File: config.mk
export PLATFORM = ihp-sg13g2
export DESIGN_NAME = spi_pixel_fb_writer
export DESIGN_NICKNAME = d
export VERILOG_FILES = /design/src/rtl/spi_pixel_fb_writer.sv
export SDC_FILE = /design/constraint.sdc
export NUM_CORES = 1
export LEC_CHECK = 0
export BUFFER_PORTS_ARGS = -buffer_cell sg13g2_buf_2
export CAP_MARGIN = 20
export CORE_MARGIN = 24
export CORE_UTILIZATION = 55
export DETAILED_ROUTE_END_ITERATION = 7
export PLACE_DENSITY = 0.75
export SLEW_MARGIN = 10
export SYNTH_ARGS = -nofsm -noshare
export SYNTH_HDL_FRONTEND = slang
export SYNTH_SLANG_ARGS = --single-unit
File: constraint.sdc
create_clock -name clk -period 1.8 [get_ports clk]
set_clock_uncertainty 0.15 [all_clocks]
set_input_delay 0.18 -clock clk [delete_from_list [all_inputs] [get_ports clk]]
set_output_delay 0.18 -clock clk [all_outputs]
set_load 0.02 [all_outputs]
File: src/rtl/spi_pixel_fb_writer.sv
// spi_pixel_fb_writer: converts RGB888 pixel groups to RGB565, buffers them in a
// small FIFO and writes them to a frame buffer at a linear raster address.
// Frame boundaries follow the synchronised SPI chip-select level.
module spi_pixel_fb_writer #(
    parameter int unsigned H_RES     = 320,
    parameter int unsigned V_RES     = 240,
    parameter int unsigned ADDR_W    = 17,
    parameter int unsigned BASE_ADDR = 0,
    parameter int unsigned FIFO_AW   = 4
) (
    input  logic              clk,
    input  logic              rst,
    input  logic              css,
    input  logic              group_rdy,
    input  logic [23:0]       group_dat,
    input  logic              wr_full,
    output logic              wr_en,
    output logic [ADDR_W-1:0] wr_addr,
    output logic [15:0]       wr_dat,
    output logic              frame_done,
    output logic              frame_ok,
    output logic              overflow
);

    localparam int unsigned FRAME_W = ADDR_W + 1;
    localparam int unsigned CNT_W   = FIFO_AW + 1;
    localparam int unsigned DEPTH   = 2 ** FIFO_AW;
    localparam int unsigned X_W     = $clog2(H_RES + 1);
    localparam int unsigned Y_W     = $clog2(V_RES + 1);

    localparam logic [FRAME_W-1:0] FRAME_PIX = FRAME_W'(H_RES * V_RES);
    localparam logic [FRAME_W-1:0] PIX_SAT   = FRAME_PIX + FRAME_W'(1);
    localparam logic [ADDR_W-1:0]  ADDR_BASE = ADDR_W'(BASE_ADDR);
    localparam logic [ADDR_W-1:0]  ADDR_LAST = ADDR_W'(BASE_ADDR + H_RES * V_RES - 1);
    localparam logic [CNT_W-1:0]   FULL_CNT  = CNT_W'(DEPTH);
    localparam logic [X_W-1:0]     X_LAST    = X_W'(H_RES - 1);
    localparam logic [Y_W-1:0]     Y_LAST    = Y_W'(V_RES - 1);

    typedef enum logic [1:0] {
        S_IDLE   = 2'd0,
        S_ACTIVE = 2'd1,
        S_DRAIN  = 2'd2
    } state_t;

    state_t               r_state;
    logic                 r_css_meta, r_css_s, r_css_d;
    logic                 r_rise_pend;
    logic [15:0]          r_mem [DEPTH];
    logic [FIFO_AW-1:0]   r_wptr, r_rptr;
    logic [CNT_W-1:0]     r_count;
    logic [ADDR_W-1:0]    r_addr_cnt;
    logic [X_W-1:0]       r_x;
    logic [Y_W-1:0]       r_y;
    logic [FRAME_W-1:0]   r_pix_cnt;
    logic                 r_wr_en;
    logic [ADDR_W-1:0]    r_wr_addr;
    logic [15:0]          r_wr_dat;
    logic                 r_frame_done, r_frame_ok, r_overflow;

    logic        w_css_rise, w_css_fall;
    logic        w_full, w_empty;
    logic        w_push_req, w_push, w_pop, w_drop, w_start;
    logic [15:0] w_rgb565;
    logic        w_unused_bits;

    assign w_css_rise = r_css_s & ~r_css_d;
    assign w_css_fall = ~r_css_s & r_css_d;

    assign w_full     = (r_count == FULL_CNT);
    assign w_empty    = (r_count == '0);
    assign w_pop      = ~w_empty & ~wr_full;
    assign w_push_req = (r_state == S_ACTIVE) & group_rdy;
    // A full FIFO still takes the pixel when a pop frees a slot in the same cycle.
    assign w_push     = w_push_req & (~w_full | w_pop);
    assign w_drop     = w_push_req & ~w_push;
    assign w_start    = (r_state == S_IDLE) & (w_css_rise | r_rise_pend);

    assign w_rgb565      = {group_dat[23:19], group_dat[15:10], group_dat[7:3]};
    assign w_unused_bits = &{group_dat[18:16], group_dat[9:8], group_dat[2:0]};

    assign wr_en      = r_wr_en;
    assign wr_addr    = r_wr_addr;
    assign wr_dat     = r_wr_dat;
    assign frame_done = r_frame_done;
    assign frame_ok   = r_frame_ok;
    assign overflow   = r_overflow;

    // Two-flop synchroniser for chip select plus a delayed copy for edge detection.
    always_ff @(posedge clk) begin
        // NOTE: registers always take non-blocking assignments so every flop samples pre-edge values.
        if (rst) begin
            r_css_meta <= 1'b0;
            r_css_s    <= 1'b0;
            r_css_d    <= 1'b0;
        end else begin
            r_css_meta <= css;
            r_css_s    <= r_css_meta;
            r_css_d    <= r_css_s;
        end
    end

    // FIFO storage array, written on each accepted push.
    always_ff @(posedge clk) begin
        // NOTE: the storage array is deliberately not reset; the pointers and count define validity.
        if (w_push) begin
            r_mem[r_wptr] <= w_rgb565;
        end
    end

    // FIFO pointers and occupancy count; a simultaneous push and pop leaves the count unchanged.
    always_ff @(posedge clk) begin
        if (rst) begin
            r_wptr  <= '0;
            r_rptr  <= '0;
            r_count <= '0;
        end else begin
            if (w_push) r_wptr <= r_wptr + FIFO_AW'(1);
            if (w_pop)  r_rptr <= r_rptr + FIFO_AW'(1);
            case ({w_push, w_pop})
                2'b10:   r_count <= r_count + CNT_W'(1);
                2'b01:   r_count <= r_count - CNT_W'(1);
                default: r_count <= r_count;
            endcase
        end
    end

    // Registered frame-buffer write port with a wrapping linear address counter.
    always_ff @(posedge clk) begin
        if (rst) begin
            r_wr_en    <= 1'b0;
            r_wr_addr  <= '0;
            r_wr_dat   <= '0;
            r_addr_cnt <= ADDR_BASE;
        end else begin
            r_wr_en <= w_pop;
            if (w_pop) begin
                r_wr_addr <= r_addr_cnt;
                r_wr_dat  <= r_mem[r_rptr];
            end
            // The FIFO is always empty in IDLE, so the restart never collides with a pop.
            if (w_start) begin
                r_addr_cnt <= ADDR_BASE;
            end else if (w_pop) begin
                r_addr_cnt <= (r_addr_cnt == ADDR_LAST) ? ADDR_BASE : r_addr_cnt + ADDR_W'(1);
            end
        end
    end

    // Frame FSM with raster counters, overflow tracking and frame completion status.
    always_ff @(posedge clk) begin
        if (rst) begin
            r_state      <= S_IDLE;
            r_rise_pend  <= 1'b0;
            r_x          <= '0;
            r_y          <= '0;
            r_pix_cnt    <= '0;
            r_overflow   <= 1'b0;
            r_frame_done <= 1'b0;
            r_frame_ok   <= 1'b0;
        end else begin
            r_frame_done <= 1'b0;
            r_frame_ok   <= 1'b0;

            if (w_push) begin
                if (r_pix_cnt != PIX_SAT) r_pix_cnt <= r_pix_cnt + FRAME_W'(1);
                if (r_x == X_LAST) begin
                    r_x <= '0;
                    r_y <= (r_y == Y_LAST) ? '0 : r_y + Y_W'(1);
                end else begin
                    r_x <= r_x + X_W'(1);
                end
            end
            if (w_drop) r_overflow <= 1'b1;

            case (r_state)
                S_IDLE: begin
                    if (w_start) begin
                        r_state     <= S_ACTIVE;
                        r_rise_pend <= 1'b0;
                        r_x         <= '0;
                        r_y         <= '0;
                        r_pix_cnt   <= '0;
                        r_overflow  <= 1'b0;
                    end
                end
                S_ACTIVE: begin
                    if (w_css_fall) r_state <= S_DRAIN;
                end
                S_DRAIN: begin
                    // A new frame that starts while draining is remembered for the IDLE entry cycle.
                    if (w_css_rise) r_rise_pend <= 1'b1;
                    if (w_empty) begin
                        r_state      <= S_IDLE;
                        r_frame_done <= 1'b1;
                        r_frame_ok   <= (r_pix_cnt == FRAME_PIX) && !r_overflow;
                    end
                end
                default: r_state <= S_IDLE;
            endcase
        end
    end

endmodule

After elaboration in Yosys (flattened, before gate mapping)
Memory sizes are Yosys's and may differ from the RTL's. A register that Yosys moved wholly into a read port is not among the register bits.
Index checks and enable logic that the tools add are counted.
{ "word_totals": {"ram_bits": 256, "input_bits": 29, "wordCells": 80, "regBits": 75, "latchBits": 0, "n_memories": 1, "mem_bits_ro": 0, "output_inout_bits": 37} }
{ "mem_list": {"columns": ["name", "depth", "width", "rd", "rd_ports_with_merged_regs", "write_ports", "line", "source"], "rows": [
  ["r_mem", 16, 16, 1, 1, 1, "48", "logic [15:0] r_mem [DEPTH];"]
]} }
{ "op_classes": {"magnitude_cmp": 0, "n_addsub": 6, "bitwise": 16, "n_mul": 0, "n_shift": 0, "mux": 19, "n_reduce_logical": 11, "n_eq_ne": 12, "div": 0} }
{ "op_table": {"columns": ["op", "n"], "rows": [
  ["two-way mux 18 bit", 4],
  ["adder 18 x 1 -> 18 bit, second input constant", 1],
  ["== test 18 x 17 -> 1 bit, second input constant", 1],
  ["!= test 18 x 17 -> 1 bit, second input constant", 1],
  ["adder 17 x 1 -> 17 bit, second input constant", 1],
  ["== test 17 bit, second input constant", 1],
  ["two-way mux 17 bit", 1],
  ["case mux 5 bit (2 select lines)", 1],
  ["adder 4 x 1 -> 4 bit, second input constant", 2],
  ["two-way mux 1 bit", 8],
  ["!= test 2 bit, second input constant", 4],
  ["bitwise AND 1 bit", 7],
  ["NOT 1 bit", 7],
  ["two-way mux 2 bit", 3],
  ["case mux 2 bit (3 select lines)", 1],
  ["AND reduction 3 bit", 2],
  ["adder 5 x 1 -> 5 bit, second input constant", 1],
  ["== test 5 bit, second input constant", 1],
  ["zero test 5 bit", 1],
  ["subtractor 5 x 1 -> 5 bit, second input constant", 1],
  ["== test 2 x 1 -> 1 bit, second input constant", 2],
  ["== test 2 bit, second input constant", 2],
  ["nonzero test 2 bit", 2],
  ["OR reduction 2 bit", 2],
  ["6 further kinds", 7]
]} }

Longest topological paths before layout
{ "depth": {"ltp_word": 10, "ltp_mapped": 10, "depth_no_buf": 5} }

Worst setup path after synthesis
No wires, ideal clock.
{ "synth_path": {"path_kind": "input -> register", "from": "in wr_full", "to": "mem r_mem[14][10]", "setup_ns": 0.122, "path_buffers": 5, "arrival_time_ns": 1.238, "cell_stages": 10, "slack_ns": 0.290, "required_time_ns": 1.528, "path_cell_list": "buf_2 and2_1 buf_1 a21o_1 buf_8 nor3_2 nor2b_1 buf_8 buf_16 mux2_1"} }
{ "synth_between": {"elab_chain_cells": 6} }
{ "synth_lines": {"columns": ["element", "line", "source"], "rows": [
  ["start, declared", "16", "input logic wr_full,"],
  ["NOT 1 bit", "71", "assign w_pop = ~w_empty & ~wr_full;"],
  ["bitwise AND 1 bit", "71", null],
  ["OR 1 bit", "74", "assign w_push = w_push_req & (~w_full | w_pop);"],
  ["bitwise AND 1 bit", "74", null],
  ["two-way mux 1 bit", "105", "if (w_push) begin"],
  ["two-way mux 1 bit (not written as such)", "106", "r_mem[r_wptr] <= w_rgb565;"],
  ["end, declared", "48", null]
]} }
No other way between the ends.

Final worst setup path
{ "layout_path": {"from": "in group_rdy", "to": "mem r_mem[15][13]"} }
{ "layout_between": {"elab_chain_cells": 4} }
{ "layout_lines": {"columns": ["element", "line", "source"], "rows": [
  ["start, declared", "14", "input logic group_rdy,"],
  ["bitwise AND 1 bit", "72", "assign w_push_req = (r_state == S_ACTIVE) & group_rdy;"],
  ["bitwise AND 1 bit", "74", null],
  ["two-way mux 1 bit", "105", null],
  ["two-way mux 1 bit (not written as such)", "106", null]
]} }
No other way between the ends.

==> results.sh <==
export IMPL_run_status="complete, no violations"
export IMPL_crit_required_ns=1.85
export IMPL_synth_common_cells="347 x dfrbpq_1, 258 x mux2_1, 96 x nand2_1"
export IMPL_final_instance_count_excl_fill=1683
export IMPL_metal3_wirelength_mm=21.7
export IMPL_drt_drc_violations_left=0
export IMPL_end_kind="register"
export IMPL_cap_viol_max_count=0
export IMPL_setup_tns_ns=0
export IMPL_finalSetupViolations=0
export IMPL_vias=9670
export IMPL_die_area_um2=78400
export IMPL_post_layout_total_power_uw=19600
export IMPL_buffer_ports_inserted=57
export IMPL_critPathMaxFanout=7
export IMPL_worst_slew_pin_transition_ns=0.342
export IMPL_average_detailed_routed_wire_length_per_instance_um=29.0
export IMPL_num_io_pins=66
export IMPL_n_antenna_cell=0
export IMPL_maxSlewViolCount=0
export IMPL_p_leak_uw=1.33
export IMPL_placed_instance_count=1604
export IMPL_grt_start_max_net_pins=9
export IMPL_multiInputGateArea_um2=11000
export IMPL_bufs_on_longest_clock_path=3
export IMPL_ctsRootBufferMaster="buf_8"
export IMPL_worstSetupStartpointType="input port"
export IMPL_ys_warn_count=1
export IMPL_drv_fanout=0
export IMPL_num_rows=60
export IMPL_layout_worst_path_cycle_share=0.963
export IMPL_tap_cell_count=0
export IMPL_vias_per_cell=5.75
export IMPL_core_region_area_um2=52600
export IMPL_global_route_wire_length_before_repair_mm=75.2
export IMPL_syn_cell_area_um2=29600
export IMPL_post_synth_cell_area_avg_um2=25.1
export IMPL_preCtsSetupSlack_ns=0.0473
export IMPL_dp_final_hpwl_mm=36.0
export IMPL_place_gp_congestion=0.479
export IMPL_overflow=0
export IMPL_synth_seq_area_share=0.574
export IMPL_detailroute_wirelength_metal4_um=461
export IMPL_ys_ff_latch=347
export IMPL_flow_area_growth_from_synthesis_pct=18.9
export IMPL_post_route_min_period_ns=1.73
export IMPL_synth_area_top_cells="dfrbpq_1 57%, mux2_1 16%, mux4_1 10%"
export IMPL_first_pass_detailed_route_iteration_total=4
export IMPL_fmax_ghz=0.577
export IMPL_netlist_cell_type_count=35
export IMPL_final_setup_worst_slack_ns=0.0669
export IMPL_initial_core_util=0.563
export IMPL_n_fill_cell=2295
export IMPL_dieWidth_um=280
export IMPL_type_of_the_worst_setup_path="in -> reg"
export IMPL_route_final_wire_length_mm=48.7
export IMPL_utilization=0.670
export IMPL_biggest_area_consumer_among_synthesized_cells="dfrbpq_1"
export IMPL_grt_pass1_vias=10600
export IMPL_synth_cells=1179
export IMPL_vdd_ir_drop_max_mv=14.5
export IMPL_synth_flop_cell="dfrbpq_1"
export IMPL_clkTransAtPathRegs_ns=0.03
export IMPL_grt_usage=0.0816
export IMPL_antenna_left=0
export IMPL_metal2_length_mm=26.6
export IMPL_min_delay_path_class="in -> reg"
export IMPL_register_area_um2=17000
export IMPL_synth_top_cell_area_share=0.574
export IMPL_cts_sinks=347
export IMPL_hold_violations=0
export IMPL_powerDensity_nw_per_um2=558
export IMPL_post_route_cells_drive_above_1_share=0.102
export IMPL_die_h_um=280
export IMPL_grt_antenna_before_repair=0
export IMPL_cp_data_arrival_time_ns=1.79
export IMPL_clk_latency_ns=0.32
export IMPL_num_nets_final=1709
export IMPL_worst_slew_margin_rel=0.864
export IMPL_detailedRoute_firstIterationViolations=392
export IMPL_tritoncts_num_buffers=53
export IMPL_h_tree_depth=3
export IMPL_most_repeated_cell_in_the_gate_level_netlist_after_synthesis="dfrbpq_1"
export IMPL_tritoncts="built"
layout by cell type (no fill, tap or decap):
| master | count |
|---|---|
| inv_1 | 17 |
| nand2b_1 | 3 |
| nor4_2 | 2 |
| a21oi_1 | 46 |
| or2_1 | 1 |
| dlygate4sd3_1 | 18 |
| xor2_1 | 19 |
| or3_1 | 1 |
| nor2_1 | 59 |
| buf_4 | 6 |
| mux4_1 | 80 |
| nor3_1 | 15 |
| a21o_2 | 1 |
| or4_1 | 3 |
| nand3_1 | 15 |
| buf_2 | 91 |
| and4_1 | 2 |
| a21oi_2 | 1 |
| tiehi | 347 |
| and3_1 | 3 |
| and4_2 | 1 |
| buf_16 | 49 |
| dfrbpq_1 | 347 |
| a22oi_1 | 1 |
| nor2b_1 | 11 |
| nand3b_1 | 4 |
| nor3_2 | 2 |
| and2_1 | 10 |
| nand2_1 | 96 |
| a21o_1 | 1 |
| buf_8 | 17 |
| nand4_1 | 13 |
| mux2_1 | 258 |
| o21ai_1 | 4 |
| xnor2_1 | 20 |
| a221oi_1 | 5 |
| nor4_1 | 10 |
| nor2_2 | 1 |
| buf_1 | 103 |
sequential cells by signal (all words and copies together) (netlist names), 2 cells and up:
name	count
r_addr_cnt	17
r_count	5
r_mem	256
r_pix_cnt	18
r_rptr	4
r_state	2
r_wptr	4
wr_addr	17
wr_dat	16
critical path, stage by stage:
cell           delay (ns)
dlygate4sd3_1        0.35
buf_2                0.09
nand3b_1             0.16
a21o_2               0.25
nor3_1               0.19
buf_1                0.33
mux2_1               0.23
power by group:
part / internal, uW / total, uW / switching [uW]
logic: 1120 / 2080 / 961
registers: 10900 / 11000 / 147
clock network: 4300 / 6530 / 2230
total: 16300 / 19600 / 3340
logic make-up after synthesis:
| logic type | after synthesis | share of synthesized area |
|---|---|---|
| flip-flops | 347 | 0.574 |
| multiplexers | 338 | 0.261 |
| AND/OR/NAND/NOR | 252 | 0.0725 |
| buffers and inverters | 143 | 0.0537 |
| AO/OA/AOI/OAI | 59 | 0.0195 |
| XOR/XNOR | 39 | 0.0191 |
| other | 1 | 0.000245 |
final timing paths:
kind                  from       endpoint  slack [ns]  depth (start not counted)
max              group_rdy  r_mem[15][13]        0.07                          7
min          group_dat[10]    r_mem[6][5]        0.07                          3
max reg2reg     r_count[0]     wr_addr[8]        0.13                          8
min reg2reg     r_css_meta        r_css_s        0.12                          1
timing repair:
item,in CTS,in global routing
endpoints found under the hold margin,53,0
hold buffers,18,0
resized for setup,0,13
setup buffers,0,3
endpoints found under the setup margin,0,141
area by class of cell:
type,instances,share of cell area
Sequential cell,347,0.483
Inverter,17,0.00263
Tie cell,347,0.0715
Clock buffer,58,0.0691
Multi-Input combinational cell,688,0.313
Timing Repair Buffer,226,0.0609
per-layer routing:
metal	share of wire	GRT usage	vias up
Metal1	-	-	5200
Metal2	0.55	0.202	4388
Metal3	0.44	0.131	82
Metal4	0.0095	0.000495	0
Metal5	0	0	-
stage by stage:
stage | hold slack [ns] | instance area, um2
after detailed placement | 0.117 | 32400
after floorplan | 0.0964 | 32100
after CTS | 0.0470 | 35200
after global routing | 0.0555 | 35200
after global placement | 0.105 | 32400
final | 0.0724 | 35200
Note: power is estimated with default switching activity, not from simulation.
